<file path="src/rtl/pool_pkg.sv">
// rtl/pool_pkg.sv - shared types, window field indices and counter-width helper for the pooling path
//
// Contents:
//   POOL_BIT_REP      default signed pixel width
//   P00..P11          field index of each pixel inside a packed 2x2 window (lsb field = P00)
//   pool_window_t     packed window {p11,p10,p01,p00} at the default pixel width
//   pool_cnt_width()  bit width of a counter covering 0..n-1 (never narrower than 1)
package pool_pkg;

    localparam int POOL_BIT_REP = 8;

    localparam int P00 = 0;
    localparam int P01 = 1;
    localparam int P10 = 2;
    localparam int P11 = 3;

    typedef logic [3:0][POOL_BIT_REP-1:0] pool_window_t;

    function automatic int pool_cnt_width(input int n);
        return (n <= 2) ? 1 : $clog2(n);
    endfunction

endpackage

</file>
<file path="src/rtl/pool_window_buffer_if.sv">
// rtl/pool_window_buffer_if.sv - pixel-in / window-out handshake bundle for pool_window_buffer
//
// Signals:
//   in_valid, in_ready, in_data        upstream pixel stream (one signed pixel per beat)
//   out_valid, out_ready, out_data     packed 2x2 window stream {p11,p10,p01,p00}
//   out_last                           qualifies out_data, marks the final window of a frame
// Modports:
//   master  environment side (drives pixels, accepts windows)
//   slave   buffer side
interface pool_window_buffer_if import pool_pkg::*; #(
    parameter int BIT_REP = POOL_BIT_REP
);
    logic                   in_valid;
    logic                   in_ready;
    logic [BIT_REP-1:0]     in_data;
    logic                   out_valid;
    logic                   out_ready;
    logic [4*BIT_REP-1:0]   out_data;
    logic                   out_last;

    modport master (
        output in_valid, in_data, out_ready,
        input  in_ready, out_valid, out_data, out_last
    );

    modport slave (
        input  in_valid, in_data, out_ready,
        output in_ready, out_valid, out_data, out_last
    );
endinterface

</file>
<file path="src/rtl/pool_line_buffer.sv">
// rtl/pool_line_buffer.sv - one row of pixel pairs for the 2x2 window assembler
//
// Ports:
//   clk    write clock
//   we     write enable
//   waddr  write entry (pair index = column >> 1)
//   wdata  {odd-column pixel, even-column pixel}
//   raddr  read entry
//   rdata  combinational read of entry raddr
// Storage has no reset: every entry is written on an even row before the
// following odd row reads it.
module pool_line_buffer import pool_pkg::*; #(
    parameter int DEPTH = 14,
    parameter int WIDTH = 16,
    parameter int AW    = pool_cnt_width(DEPTH)
) (
    input  logic             clk,
    input  logic             we,
    input  logic [AW-1:0]    waddr,
    input  logic [WIDTH-1:0] wdata,
    input  logic [AW-1:0]    raddr,
    output logic [WIDTH-1:0] rdata
);
    logic [WIDTH-1:0] mem [DEPTH];

    always_ff @(posedge clk) begin
        if (we) begin
            mem[waddr] <= wdata;
        end
    end

    assign rdata = mem[raddr];

endmodule

</file>
<file path="src/rtl/pool_window_buffer.sv">
// rtl/pool_window_buffer.sv - raster pixel stream to non-overlapping 2x2 window stream (stride 2)
//
// Ports:
//   clk   rising-edge clock
//   rst   asynchronous active-high reset
//   bus   pool_window_buffer_if.slave
//         in_valid/in_ready/in_data      one signed pixel per beat, raster order
//         out_valid/out_ready/out_data   registered window slot {p11,p10,p01,p00}
//         out_last                       set on the last window of each frame
// Even rows pair up pixels into the line buffer; odd rows combine the stored
// pair, the held even-column pixel and the incoming pixel into a window.
module pool_window_buffer import pool_pkg::*; #(
    parameter int BIT_REP = 8,
    parameter int IMG_W   = 28,
    parameter int IMG_H   = 28
) (
    input  logic                  clk,
    input  logic                  rst,
    pool_window_buffer_if.slave   bus
);
    localparam int CW       = pool_cnt_width(IMG_W);
    localparam int RW       = pool_cnt_width(IMG_H);
    localparam int LB_DEPTH = IMG_W / 2;
    localparam int LB_AW    = pool_cnt_width(LB_DEPTH);
    localparam int PW       = 2 * BIT_REP;

    if (IMG_W < 2 || (IMG_W % 2) != 0) begin : g_bad_w
        $error("pool_window_buffer: IMG_W must be even and >= 2");
    end
    if (IMG_H < 2 || (IMG_H % 2) != 0) begin : g_bad_h
        $error("pool_window_buffer: IMG_H must be even and >= 2");
    end

    logic [CW-1:0]          col;
    logic [RW-1:0]          row;
    logic [BIT_REP-1:0]     hold;
    logic                   out_valid_q;
    logic [4*BIT_REP-1:0]   out_data_q;
    logic                   out_last_q;

    logic                   accept;
    logic                   col_last;
    logic                   row_last;
    logic                   lb_we;
    logic                   win_load;
    logic [LB_AW-1:0]       lb_addr;
    logic [PW-1:0]          lb_rdata;
    logic [4*BIT_REP-1:0]   win_next;

    // A full, stalled output slot freezes the whole pipeline, even rows included.
    assign bus.in_ready  = !out_valid_q || bus.out_ready;
    assign accept        = bus.in_valid && bus.in_ready;

    assign col_last      = (col == CW'(IMG_W - 1));
    assign row_last      = (row == RW'(IMG_H - 1));
    assign lb_addr       = LB_AW'(col >> 1);

    assign lb_we         = accept && !row[0] && col[0];
    assign win_load      = accept &&  row[0] && col[0];

    pool_line_buffer #(
        .DEPTH (LB_DEPTH),
        .WIDTH (PW),
        .AW    (LB_AW)
    ) u_line_buffer (
        .clk   (clk),
        .we    (lb_we),
        .waddr (lb_addr),
        .wdata ({bus.in_data, hold}),
        .raddr (lb_addr),
        .rdata (lb_rdata)
    );

    // Line-buffer entry is {p01, p00}; the held pixel is p10 and the live pixel p11.
    always_comb begin
        win_next = '0;
        win_next[P00*BIT_REP +: BIT_REP] = lb_rdata[0 +: BIT_REP];
        win_next[P01*BIT_REP +: BIT_REP] = lb_rdata[BIT_REP +: BIT_REP];
        win_next[P10*BIT_REP +: BIT_REP] = hold;
        win_next[P11*BIT_REP +: BIT_REP] = bus.in_data;
    end

    always_ff @(posedge clk or posedge rst) begin
        if (rst) begin
            col  <= '0;
            row  <= '0;
            hold <= '0;
        end else if (accept) begin
            if (!col[0]) begin
                hold <= bus.in_data;
            end
            if (col_last) begin
                col <= '0;
                row <= row_last ? '0 : row + RW'(1);
            end else begin
                col <= col + CW'(1);
            end
        end
    end

    // A transfer empties the slot; a load in the same cycle refills it.
    always_ff @(posedge clk or posedge rst) begin
        if (rst) begin
            out_valid_q <= 1'b0;
            out_data_q  <= '0;
            out_last_q  <= 1'b0;
        end else begin
            if (out_valid_q && bus.out_ready) begin
                out_valid_q <= 1'b0;
            end
            if (win_load) begin
                out_valid_q <= 1'b1;
                out_data_q  <= win_next;
                out_last_q  <= row_last && col_last;
            end
        end
    end

    assign bus.out_valid = out_valid_q;
    assign bus.out_data  = out_data_q;
    assign bus.out_last  = out_last_q;

endmodule

</file>
<file path="src/flat_wrapper.sv">
// flat-port wrapper written by rule: the top's interface ports become plain ports
module pool_window_buffer_flat import pool_pkg::*;
#(
    parameter int BIT_REP = 8,
    parameter int IMG_W   = 28,
    parameter int IMG_H   = 28
)
  (clk, rst, bus_in_valid, bus_in_data, bus_out_ready, bus_in_ready, bus_out_valid, bus_out_data, bus_out_last);
  pool_window_buffer_if #(.BIT_REP(BIT_REP)) bus_i ();
  input  logic clk;
  input  logic rst;
  input wire logic [$bits(bus_i.in_valid)-1:0] bus_in_valid;
  input wire logic [$bits(bus_i.in_data)-1:0] bus_in_data;
  input wire logic [$bits(bus_i.out_ready)-1:0] bus_out_ready;
  output wire logic [$bits(bus_i.in_ready)-1:0] bus_in_ready;
  output wire logic [$bits(bus_i.out_valid)-1:0] bus_out_valid;
  output wire logic [$bits(bus_i.out_data)-1:0] bus_out_data;
  output wire logic [$bits(bus_i.out_last)-1:0] bus_out_last;
  assign bus_i.in_valid = bus_in_valid;
  assign bus_i.in_data = bus_in_data;
  assign bus_i.out_ready = bus_out_ready;
  assign bus_in_ready = bus_i.in_ready;
  assign bus_out_valid = bus_i.out_valid;
  assign bus_out_data = bus_i.out_data;
  assign bus_out_last = bus_i.out_last;
  pool_window_buffer #(.BIT_REP(BIT_REP), .IMG_W(IMG_W), .IMG_H(IMG_H)) u_core (.clk(clk), .rst(rst), .bus(bus_i));
endmodule
</file>
<file path="config.mk">
export PLATFORM = ihp-sg13g2
export DESIGN_NAME = pool_window_buffer_flat
export DESIGN_NICKNAME = d
export VERILOG_FILES = /design/src/rtl/pool_pkg.sv /design/src/rtl/pool_window_buffer_if.sv /design/src/rtl/pool_line_buffer.sv /design/src/rtl/pool_window_buffer.sv /design/src/flat_wrapper.sv
export SDC_FILE = /design/constraint.sdc
export NUM_CORES = 1
export LEC_CHECK = 0
export ABC_CLOCK_PERIOD_IN_PS = 1200
export BUFFER_PORTS_ARGS = -buffer_cell sg13g2_buf_2
export CORE_AREA = 22 22 201 275
export CTS_CLUSTER_SIZE = 6
export DETAILED_ROUTE_END_ITERATION = 6
export DIE_AREA = 0 0 223 297
export PLACE_DENSITY = 0.75
export SETUP_SLACK_MARGIN = 0.5
export SLEW_MARGIN = 20
export SYNTH_ARGS = -nofsm -noshare
export SYNTH_HDL_FRONTEND = slang
export SYNTH_SLANG_ARGS = --single-unit
export TNS_END_PERCENT = 10
</file>
<file path="constraint.sdc">
create_clock -name clk -period 1.2 [get_ports clk]
set_clock_uncertainty 0.1 [all_clocks]
set_input_delay 0.12 -clock clk [delete_from_list [all_inputs] [get_ports clk]]
set_output_delay 0.12 -clock clk [all_outputs]
set_load 0.05 [all_outputs]
</file>
# Word level (Yosys, flattened, before mapping)
# Memories as Yosys holds them, arrays and structs flattened. A register that Yosys moved wholly into a read port is not among the register bits.
# Index checks and enable logic that the tools add are counted.
# op_classes
n_mux,6
addsub,2
eq_ne,2
n_reduce_logical,13
n_bitwise,1
# ops
operator,count
5-bit by 1-bit adder with 5-bit output (second input constant),2
5-bit equality test (second input constant),2
5-bit 2-to-1 mux,2
1-bit logical AND,7
1-bit 2-to-1 mux,4
2-bit AND reduction,2
1-bit zero test,2
2-bit nonzero test,1
1-bit logical OR,1
1-bit inverter,1
# word_totals
elab_cells,31
input_bits,12
ramBits,224
memories,1
regBits,52
# mem_list
memory,depth,width,read_ports,rd_clocked_by_memory_dff,wr,line,rtl
u_core.u_line_buffer.mem,14,16,1,1,1,pool_line_buffer.sv:24,logic [WIDTH-1:0] mem [DEPTH];

# Depth between registers and ports, before layout
# Gate-level depths: netlist (run 1).
# depth
depth_word,7
depth_mapped,8

# Modules after synthesis
# From an unflattened synthesis (run 1), not the netlist that was laid out.
# unflattened
cells_unflattened,841
area_unflattened_um2,23412.1
# by_module_without_submodules
module,area_per_inst_um2,n_inst,cells_each
pool_line_buffer,19507.5,1,703
pool_window_buffer,3904.6,1,138

# Worst setup path before layout (run 1)
# Ideal clock, no wire load.
# synth_timing
path_kind,register to register
startpoint,"register u_core.out_valid_q, in the netlist u_core.bus.out_valid"
endpoint,memory u_core.u_line_buffer.mem[4][7]
path_slack_ns,-0.170
setup_time_ns,0.122
path_buffers,3
stages_incl_launch_ff,9
required_time_ns,0.978
arrival_time_ns,1.148
cell_sequence,dfrbpq_1 > nor2b_2 > inv_4 > and4_1 > buf_4 > nand2_1 > buf_4 > buf_8 > mux2_1
# synth_between
elab_chain_cells,7
# synth_lines
element,line,rtl
start: declaration,pool_window_buffer.sv:37,logic out_valid_q;
start signal: assignment,pool_window_buffer.sv:104,out_valid_q <= 1'b0;
start signal: assignment,pool_window_buffer.sv:109,out_valid_q <= 1'b0;
start signal: assignment,pool_window_buffer.sv:112,out_valid_q <= 1'b1;
1-bit zero test,pool_window_buffer.sv:51,assign bus.in_ready = !out_valid_q || bus.out_ready;
1-bit logical OR,pool_window_buffer.sv:51,
net bus_in_ready,flat_wrapper.sv:15,output wire logic [$bits(bus_i.in_ready)-1:0] bus_in_ready;
1-bit logical AND,pool_window_buffer.sv:52,assign accept = bus.in_valid && bus.in_ready;
1-bit logical AND (2 in a row),pool_window_buffer.sv:58,assign lb_we = accept && !row[0] && col[0];
1-bit 2-to-1 mux,pool_line_buffer.sv:27,if (we) begin
1-bit 2-to-1 mux (not written as such),pool_line_buffer.sv:28,mem[waddr] <= wdata;
end: declaration,pool_line_buffer.sv:24,
# The timed path passes the listed nets, and every way through them passes these cells.

# Worst setup path in the final report (run 1)
# layout_timing
startpoint,"register u_core.out_valid_q, in the netlist u_core.bus.out_valid"
endpoint,memory u_core.u_line_buffer.mem[7][0]
# layout_between
elab_chain_cells,7
# layout_lines
element,line
1-bit zero test,pool_window_buffer.sv:51
1-bit logical OR,pool_window_buffer.sv:51
1-bit logical AND,pool_window_buffer.sv:52
1-bit logical AND (2 in a row),pool_window_buffer.sv:58
1-bit 2-to-1 mux,pool_line_buffer.sv:27
1-bit 2-to-1 mux (not written as such),pool_line_buffer.sv:28
# Every way passes these cells.

==> run_results.csv, run 1 <==
group,metric,value,unit
outcome,outcome,"complete, but fails checks",
outcome,violations,"negative setup slack",
finish,drive_gt1_share,22.0,%
timing,drv_fanout,0,
timing,relSlewSlack,90.1,%
floorplanning,tapCellCount,0,
grt,antenna_found_initial,0,
grt,grt_use_total,8.70,%
yosys,synth.distinct_cells,35,
yosys,syn_inst,915,
timing,min_period_over_period,110,%
place,dpl.hpwl,29900,um
detailed_routing,post_drt_wl_per_cell,32.1,um
yosys,yosysSeqAreaShare,57.7,%
floorplanning,boundaryPins,47,
timing,period_needed,1.32,ns
yosys,yosys-top-cells-area,"dfrbpq_1 (58%), mux2_1 (23%), mux4_1 (5.2%), buf_8 (2.1%), buf_1 (1.4%)",
detailed_routing,vias_per_cell,6.07,
yosys,synth_seq_cells,276,
finish,area.growth.synth_to_final,30.0,%
place,io_buffers,46,
yosys,synth_common_cells,"mux2_1 (291), dfrbpq_1 (276), buf_1 (46), mux4_1 (32), nand2_1 (30)",
power_and_ir_drop,vdd_drop_max,40500,uV
cts,cts.clk_slew.worst_paths,0.02,ns
timing,max_freq,0.756,GHz
yosys,yosys.area.top_type_share,57.7,%
finish,fillCellCount,1786,
timing,hold_viol,0,
floorplanning,core,44500,um^2
cts,cts_root_buf,"buf_8",
yosys,ys.flop_type,"dfrbpq_1",
finish,final_cell_area,30500,um^2
grt,grt_max_degree,9,
worst_hold_path,hold_class,"in -> reg",
floorplanning,chipWidth,223,um
timing,setup_ws,-0.123,ns
grt,grt_pass1_vias,8813,
detailed_routing,drc,0,
cts,cts_tree,"done",
detailed_routing,drtIter0Drc,361,
setup_path,crit_arrival,1.42,ns
floorplanning,num_rows,66,
detailed_routing,num_vias,8278,
place,gp_congestion,0.471,
timing,slew_violations,0,
floorplanning,fp.dieArea,66200,um^2
cts,numCtsBuffers,55,
floorplanning,start_util,52.6,%
floorplanning,fp.dieH,297,um
detailed_routing,drt_first_pass_iters,4,
yosys,yosys_warnings,2,
cts,cts_max_level,3,
setup_path,crit_path_end_kind,"flip-flop",
cts,holdBufCountCts,10,
setup_path,required,1.29,ns
yosys,synth.avg_cell_area,25.6,um^2
finish,antenna_cells,0,
grt,grt_pass1_wl,65500,um
detailed_routing,drt_wl_total,43700,um
cts,cts_sinks,276,
power_and_ir_drop,leakagePower,1180,nW
yosys,yosysTopAreaCell,"dfrbpq_1",
yosys,synth_most_common_cell,"mux2_1",
cts,insertion_delay,0.32,ns
yosys,synth_area,23400,um^2
power_and_ir_drop,p_per_area,1300,nW/um^2
place,dpl_cell_area,26100,um^2
timing,rsz0062_at_grt,"true",
finish,nets,1371,
setup_path,cp-start-kind,"flip-flop",
run,maxCapViolCount,0,
finish,final_util,68.4,%
cts,clockBufferDepth,3,
grt,gr-total-overflow,0,
setup_path,path_class,"reg -> reg",
power_and_ir_drop,power,39.5,mW
timing,worst_slew_pin_slew,0.249,ns
detailed_routing,antenna_violating_nets_post_route,0,
setup_path,path_max_fanout,7,
timing,setup_violations,238,
==> worst paths after layout <==
kind                                       from                              to  slack, ns  cells past startpoint
setup / recovery           u_core.bus.out_valid  u_core.u_line_buffer.mem[7][0]      -0.12                      8
hold / removal                     bus_in_valid                   u_core.col[0]      0.008                      3
setup reg to reg           u_core.bus.out_valid  u_core.u_line_buffer.mem[7][0]      -0.12                      8
min in group asynchronous                   rst                   u_core.row[3]       0.04                      2
hold reg to reg                   u_core.row[1]                   u_core.row[1]       0.17                      1
max in group asynchronous                   rst                  u_core.hold[4]       0.60                      4
==> stage by stage <==
stage,hold slack (ns),setup TNS [ns],std cells,setup WS [ns]
global route,0.000669,-25.35,1363,-0.179
finish,0.00833,-11.45,1363,-0.123
detailed placement,0.168,-19.06,1259,-0.262
global placement,0.168,-13.86,1259,-0.275
floorplan,0.156,-6.63,1138,-0.0533
CTS,-0.0397,-3.65,1354,-0.0530
==> placed cells by master (no fill, tap or decap) <==
cell and n:
nand3_1 2, nor4_1 1, nand3b_1 3, buf_4 27
and2_1 4, nor2_2 12, nor2_1 10, inv_1 14
dfrbpq_1 241, mux2_1 291, mux4_1 32, or4_1 1
inv_4 1, nand2_1 28, a22oi_1 24, o21ai_1 17
a21oi_2 1, a21oi_1 25, dfrbpq_2 35, nor4_2 8
and2_2 1, inv_2 2, xor2_1 1, xnor2_1 2
and3_1 4, a21o_1 8, tiehi 224, or2_1 6
buf_8 90, buf_2 41, nand4_1 4, buf_16 63
dlygate4sd3_1 10, nor3_2 2, nand2b_1 18, nand2_2 10
buf_1 93, and4_2 2, nor2b_2 5
==> flip-flops by register name (all words and copies together) (netlist names) <==
name                      cells
u_core.bus.out_data          32
u_core.bus.out_last           1
u_core.bus.out_valid          1
u_core.col                    5
u_core.hold                   8
u_core.row                    5
u_core.u_line_buffer.mem    224
==> repair_timing <==
item	4_1_cts	5_1_grt
endpoints found under the hold margin	31	1
pin swaps	25	16
setup endpoints to repair	311	311
gates cloned	0	0
gates resized for setup	176	41
setup buffers	24	9
==> worst max-delay path: stages, from the launching register on <==
cell      delay, ns
dfrbpq_2       0.18
nor2b_2        0.09
inv_4          0.05
nand4_1        0.14
buf_1          0.12
buf_1          0.09
nor2_2         0.10
buf_4          0.17
mux2_1         0.18
==> layout make-up <==
type / instances / area [um^2] / share of cell area [%]
timing repair buffer: 263 / 4160 / 13.7
clock buffer: 61 / 2420 / 7.94
sequential: 276 / 13600 / 44.6
tie: 224 / 1630 / 5.34
inverter: 17 / 102 / 0.334
multi-input combinational: 522 / 8560 / 28.1
==> cell families after synthesis <==
logic type,after synthesis,share of synthesized area [%]
AND/OR/NAND/NOR,121,4.71
flip-flops,276,57.7
other,1,0.0310
XOR/XNOR,3,0.186
buffers and inverters,116,6.43
AO/OA/AOI/OAI,75,3.21
multiplexers,323,27.7
==> report_power, final <==
group	total, mW	internal [mW]	switching, mW
logic	11.1	6.64	4.44
clock network	9.26	6.36	2.90
registers	19.1	17.7	1.47
total	39.5	30.7	8.81
==> per-layer routing <==
layer / share of wire (%) / track usage, % / vias to the layer above / routed length [um]
Metal1: - / - / 4201 / -
Metal2: 56 / 22.4 / 3904 / 24500
Metal3: 41 / 13.2 / 171 / 17900
Metal4: 2.9 / 0.105 / 2 / 1260
Metal5: 0.016 / 0 / - / 7
Note: power is estimated with default switching activity, not from simulation.
==> run 2: changes to the inputs <==
--- a/config.mk
+++ b/config.mk
@@ -7,11 +7,11 @@
 export LEC_CHECK = 0
 export ABC_CLOCK_PERIOD_IN_PS = 1200
 export BUFFER_PORTS_ARGS = -buffer_cell sg13g2_buf_2
-export CORE_AREA = 22 22 201 275
+export CORE_AREA = 22 22 198 271
 export CTS_CLUSTER_SIZE = 6
 export DETAILED_ROUTE_END_ITERATION = 6
-export DIE_AREA = 0 0 223 297
-export PLACE_DENSITY = 0.75
+export DIE_AREA = 0 0 220 293
+export PLACE_DENSITY = 0.77
 export SETUP_SLACK_MARGIN = 0.5
 export SLEW_MARGIN = 20
 export SYNTH_ARGS = -nofsm -noshare
==> run 2 against run 1 <==
Against the previous run:
- the run ends with negative hold slack, negative setup slack unresolved
- sequential share of layout area is 0.61 points higher
- global-route usage is 0.12 points higher
- worst setup slack better by 0.072 ns
- die area is 2.7% lower
- wire length is 0.31% lower
- count of clock-buffer cells in the layout stayed put
- combinational power hardly changed
- critical path depth is 2 lower
- maximum frequency is 5.8% higher
- utilization is 1.2 points higher
- critical endpoint is now u_core.u_line_buffer.mem[11][7]
==> run_results.csv, run 2 (synthesis gave the netlist of run 1 again) <==
group,metric,value,unit
outcome,outcome,"complete, but fails checks",
outcome,violations,"negative hold slack, negative setup slack",
detailed_routing,antenna_violating_nets_post_route,0,
cts,holdBufCountCts,8,
cts,cts_max_level,3,
setup_path,reg2reg_slack,-0.05,ns
timing,max_freq,0.799,GHz
setup_path,r2r-start,"u_core.col[2]",
place,gp_congestion,0.477,
detailed_routing,vias_per_cell,6.09,
timing,drv_fanout,0,
power_and_ir_drop,clock_power_share,23.6,%
finish,largest_reg_flops,224,
finish,drive_gt1_share,22.0,%
timing,hold_viol,1,
floorplanning,core,43200,um^2
detailed_routing,post_drt_wl_per_cell,32.8,um
grt,grt_use_metal4,0.0274,%
timing,min_period_over_period,104,%
timing,whs,-0.0227,ns
power_and_ir_drop,switchingPower,8.79,mW
finish,final_cell_area,30000,um^2
run,maxCapViolCount,0,
place,io_buffers,46,
cts,cts_root_buf,"buf_8",
timing,worst_slew_pin_slew,0.257,ns
power_and_ir_drop,power,39.2,mW
timing,fin_tns_setup,-2.05,ns
timing,period_needed,1.25,ns
setup_path,cp_slowest_cell,"dfrbpq_2",
worst_hold_path,hold_class,"in -> reg",
setup_path,critical-path-max-stage-delay,0.23,ns
detailed_routing,drtIter0Drc,452,
detailed_routing,num_vias,8104,
grt,grt_pass1_vias,8606,
grt,grt_pass1_wl,64600,um
power_and_ir_drop,intPower,30.4,mW
timing,slew_violations,0,
power_and_ir_drop,vdd_drop_max,41500,uV
floorplanning,fp.dieH,293,um
grt,grtUsagemetal2,23.1,%
setup_path,crit_buf_inv,2,
setup_path,regToRegEndpoint,"u_core.u_line_buffer.mem[11][7]",
setup_path,reg2reg_depth,6,
floorplanning,start_util,54.3,%
power_and_ir_drop,p_seq_share,48.9,%
setup_path,required,1.29,ns
worst_hold_path,holdPathStages,3,
finish,area.growth.synth_to_final,28.2,%
cts,cts_tree,"done",
setup_path,cp.depth,6,
power_and_ir_drop,leakagePower,1110,nW
timing,relSlewSlack,89.7,%
floorplanning,fp.dieArea,64500,um^2
cts,numCtsBuffers,55,
grt,gr-total-overflow,0,
floorplanning,chipWidth,220,um
worst_hold_path,min_to,"u_core.col[0]",
place,dpl.hpwl,30400,um
setup_path,crit_family,"simple AND/OR/NAND/NOR gates",
detailed_routing,drt_wl_total,43600,um
power_and_ir_drop,switching_share,22.5,%
place,dpl_cell_area,26100,um^2
cts,cts_sinks,276,
worst_hold_path,hold_start,"bus_in_valid",
timing,rsz0062_at_grt,"true",
cts,insertion_delay,0.32,ns
cts,clockBufferDepth,3,
power_and_ir_drop,p_per_area,1300,nW/um^2
setup_path,path_max_fanout,8,
finish,nets,1338,
finish,layout_common_cells,"mux2_1 (290), dfrbpq_1 (241), tiehi (224)",
floorplanning,tapCellCount,0,
setup_path,crit_path_end_kind,"flip-flop",
timing,setup_violations,125,
setup_path,path_class,"reg -> reg",
setup_path,crit_arrival,1.34,ns
setup_path,cp_cell_sequence,"buf_2 -> nand2b_2 -> or2_1 -> nor2_2 -> buf_8 -> mux2_1",
grt,gr-max-usage-layer,"Metal2",
detailed_routing,drt_first_pass_iters,4,
floorplanning,boundaryPins,47,
cts,cts.clk_slew.worst_paths,0.02,ns
grt,grt_max_degree,9,
power_and_ir_drop,comb_power_share,27.5,%
floorplanning,num_rows,65,
finish,antenna_cells,0,
grt,grt_util_metal3,13.3,%
setup_path,cp-start-kind,"flip-flop",
finish,largest-register,"u_core.u_line_buffer.mem",
timing,setup_ws,-0.0511,ns
finish,layout_commonest_cell,"mux2_1",
detailed_routing,drc,0,
grt,grt_use_total,8.82,%
grt,antenna_found_initial,0,
finish,final_util,69.6,%
==> run 2: cell types whose count changed in the layout (fill, tap and decap cells not counted), sizes merged <==
cell         change
buf             -31
dlygate4sd3      -2
==> run 2: timing repair <==
action | in CTS | in global routing
gates cloned | 0 | 0
pin swaps | 16 | 13
hold endpoints to repair | 27 | 1
endpoints found under the setup margin | 311 | 311
gates resized for setup | 156 | 55
setup buffers | 7 | 3
==> run 2: worst min-delay path, cell delays in order <==
cell	delay, ns
buf_2	0.10
nand2_1	0.08
xnor2_1	0.06
==> run 2: per-layer routing <==
metal	wire length [um]	vias to the layer above
Metal5	0	-
Metal4	1230	0
Metal3	17700	172
Metal2	24600	3817
Metal1	-	4115
==> run 2: cell type report <==
type	instances	area, um^2
flip-flops and latches	276	13600
inverters	17	99.8
clock buffers	61	2420
multi-input cells	522	8550
tie cells	224	1630
repair buffers	230	3760
fillers	1744	13100
==> run 2: worst max path at each step <==
stage / to / slack, ns / startpoint
floorplan: u_core.u_line_buffer.mem[0][10] / -0.05 / u_core.bus.out_valid
detailed placement: u_core.u_line_buffer.mem[9][7] / -0.16 / u_core.col[1]
global route: u_core.u_line_buffer.mem[11][1] / -0.11 / u_core.col[2]
finish: u_core.u_line_buffer.mem[11][7] / -0.05 / u_core.col[2]
global placement: u_core.u_line_buffer.mem[9][3] / -0.14 / u_core.col[1]
CTS: u_core.u_line_buffer.mem[6][8] / -0.04 / u_core.bus.out_valid
==> run 2: power by group through the flow <==
stage	combinational (mW)	clock (mW)	sequential [mW]
CTS	10.5	9.28	19.1
global route	11.4	9.60	19.4
finish	10.8	9.25	19.2
global placement	9.46	0	19.0
detailed placement	9.58	0	19.1
floorplan	6.68	0	19.1
==> run 2: per-stage QoR <==
stage	worst slack (ns)	cells
2_1_floorplan	-0.0533	1138
3_3_place_gp	-0.138	1251
3_5_place_dp	-0.164	1251
4_1_cts	-0.0396	1327
5_1_grt	-0.108	1330
6_report	-0.0511	1330
==> run 3: changes to the inputs <==
--- a/config.mk
+++ b/config.mk
@@ -13,6 +13,7 @@
 export DIE_AREA = 0 0 220 293
 export PLACE_DENSITY = 0.77
 export SETUP_SLACK_MARGIN = 0.5
+export SKIP_CTS_REPAIR_TIMING = 1
 export SLEW_MARGIN = 20
 export SYNTH_ARGS = -nofsm -noshare
 export SYNTH_HDL_FRONTEND = slang
==> run 3 against run 2 <==
Against the previous run:
- the flow still finishes with violations (negative hold slack, negative setup slack)
- non-clock buffer count fell by 2
- maximum frequency fell by 2.2%
- global-route usage fell by 0.20 points
- hold slack got worse by 0.023 ns
- critical path depth fell by 1
- die area did not move
- count of clock-buffer cells in the layout did not move
- largest power group unchanged
==> run_results.csv, run 3 (synthesis gave the netlist of run 1 again) <==
group,metric,value,unit
place,gp_congestion,0.477,
detailed_routing,wl_metal4,1070,um
detailed_routing,post_drt_wl_per_cell,32.1,um
floorplanning,tapCellCount,0,
grt,grt_max_degree,9,
floorplanning,fp.dieH,293,um
cts,cts_sinks,276,
setup_path,regToRegEndpoint,"u_core.u_line_buffer.mem[0][13]",
timing,rsz0062_at_grt,"true",
detailed_routing,drt_first_pass_iters,4,
floorplanning,start_util,54.3,%
timing,setup_violations,127,
finish,nets,1336,
setup_path,cp_cell_sequence,"buf_8 -> nor3_1 -> nand2_2 -> buf_4 -> mux2_1",
setup_path,path_max_fanout,8,
power_and_ir_drop,p_seq_share,49.3,%
timing,fin_tns_setup,-3.87,ns
setup_path,reg2reg_depth,5,
finish,antenna_cells,0,
power_and_ir_drop,switching_share,22.3,%
outcome,outcome,"complete, but fails checks",
cts,cts_tree,"done",
setup_path,critical-path-max-stage-delay,0.24,ns
power_and_ir_drop,switchingPower,8.65,mW
timing,relSlewSlack,89.7,%
detailed_routing,wl_metal2,23900,um
power_and_ir_drop,comb_power_share,26.8,%
worst_hold_path,hold_class,"in -> reg",
grt,gr-total-overflow,0,
detailed_routing,vias_per_cell,6.03,
floorplanning,core,43200,um^2
place,dpl.cell_count,1251,
timing,slew_violations,0,
timing,period_needed,1.28,ns
finish,drive_gt1_share,19.7,%
place,dpl.hpwl,30400,um
cts,cts_max_level,3,
floorplanning,chipWidth,220,um
finish,layout_common_cells,"mux2_1 (290), dfrbpq_1 (254), tiehi (224)",
timing,setup_ws,-0.0793,ns
outcome,violations,"negative hold slack, negative setup slack",
grt,grt_use_total,8.61,%
cts,cts_root_buf,"buf_8",
finish,largest_reg_flops,224,
timing,whs,-0.0460,ns
setup_path,crit_buf_inv,2,
finish,area.growth.synth_to_final,26.0,%
floorplanning,boundaryPins,47,
floorplanning,num_rows,65,
timing,min_period_over_period,107,%
grt,grt_pass1_wl,63100,um
grt,antenna_found_initial,0,
power_and_ir_drop,clock_power_share,23.9,%
timing,worst_slew_pin_slew,0.259,ns
timing,max_freq,0.782,GHz
power_and_ir_drop,intPower,30.1,mW
power_and_ir_drop,vdd_drop_max,42600,uV
setup_path,reg2reg_slack,-0.08,ns
detailed_routing,drt_wl_total,42600,um
finish,instances_no_fill,1328,
floorplanning,fp.dieArea,64500,um^2
timing,hold_viol,1,
setup_path,cp.depth,5,
setup_path,required,1.30,ns
cts,cts.clk_slew.worst_paths,0.02,ns
power_and_ir_drop,leakagePower,1120,nW
place,dp_slack,-0.164,ns
place,dpl_cell_area,26100,um^2
setup_path,r2r-start,"u_core.col[2]",
setup_path,cp_slowest_cell,"nor3_1",
setup_path,crit_arrival,1.37,ns
grt,grt_pass1_vias,8517,
setup_path,path_class,"reg -> reg",
cts,clockBufferDepth,3,
finish,layout_commonest_cell,"mux2_1",
detailed_routing,drc,0,
setup_path,crit_path_end_kind,"flip-flop",
detailed_routing,drtIter0Drc,385,
setup_path,critPathLaunch,"u_core.col[2]",
detailed_routing,num_vias,8004,
setup_path,cp-start-kind,"flip-flop",
finish,largest-register,"u_core.u_line_buffer.mem",
finish,final_util,68.4,%
cts,numCtsBuffers,55,
setup_path,crit_family,"simple AND/OR/NAND/NOR gates",
timing,drv_fanout,0,
finish,final_cell_area,29500,um^2
run,maxCapViolCount,0,
setup_path,endpoint,"u_core.u_line_buffer.mem[0][13]",
detailed_routing,metal3RoutedLength,17600,um
detailed_routing,antenna_violating_nets_post_route,0,
place,io_buffers,46,
power_and_ir_drop,p_per_area,1310,nW/um^2
cts,insertion_delay,0.32,ns
==> run 3: per-stage QoR <==
| stage | hold WS, ns | power [mW] |
|---|---|---|
| 3_3_place_gp | 0.174 | 28.4 |
| 4_1_cts | -0.102 | 38.0 |
| 2_1_floorplan | 0.156 | 25.7 |
| 5_1_grt | -0.0706 | 40.0 |
| 3_5_place_dp | 0.167 | 28.6 |
| 6_report | -0.0460 | 38.7 |
==> run 3: routing by layer <==
layer,track usage [%],share of wire [%]
Metal5,0,0
Metal4,0.0137,2.5
Metal3,13.1,41
Metal2,22.4,56
==> run 3: worst min-delay path by stage <==
stage / startpoint / endpoint / slack, ns / cells after the start
after floorplan: u_core.row[1] / u_core.row[1] / 0.16 / 1
after global placement: u_core.row[1] / u_core.row[1] / 0.17 / 1
after detailed placement: u_core.row[1] / u_core.row[1] / 0.17 / 1
after CTS: bus_in_data[5] / u_core.u_line_buffer.mem[3][13] / -0.10 / 2
after global routing: bus_in_valid / u_core.col[0] / -0.07 / 3
final: bus_in_valid / u_core.col[0] / -0.05 / 3
==> run 3: power groups by stage <==
stage                     Combinational [mW]  Sequential (mW)  Clock [mW]
after global routing                    11.1             19.4        9.60
after floorplan                         6.68             19.1           0
final                                   10.4             19.1        9.25
after global placement                  9.46             19.0           0
after CTS                               9.70             19.0        9.28
after detailed placement                9.58             19.1           0
==> run 3: cell type report <==
class	count	area (um^2)
Fill cell	1800	13600
Sequential cell	276	13600
Multi-Input combinational cell	522	8520
Timing Repair Buffer	228	3290
Clock buffer	61	2420
Tie cell	224	1630
Inverter	17	99.8
==> run 3: worst reg2reg max path: cells and delay by family, from the launching register on <==
family / cells / stage delay (ns)
and+or+nand+nor: 2 / 0.42
buffers and inverters: 2 / 0.28
DFF: 1 / 0.22
muxes: 1 / 0.15
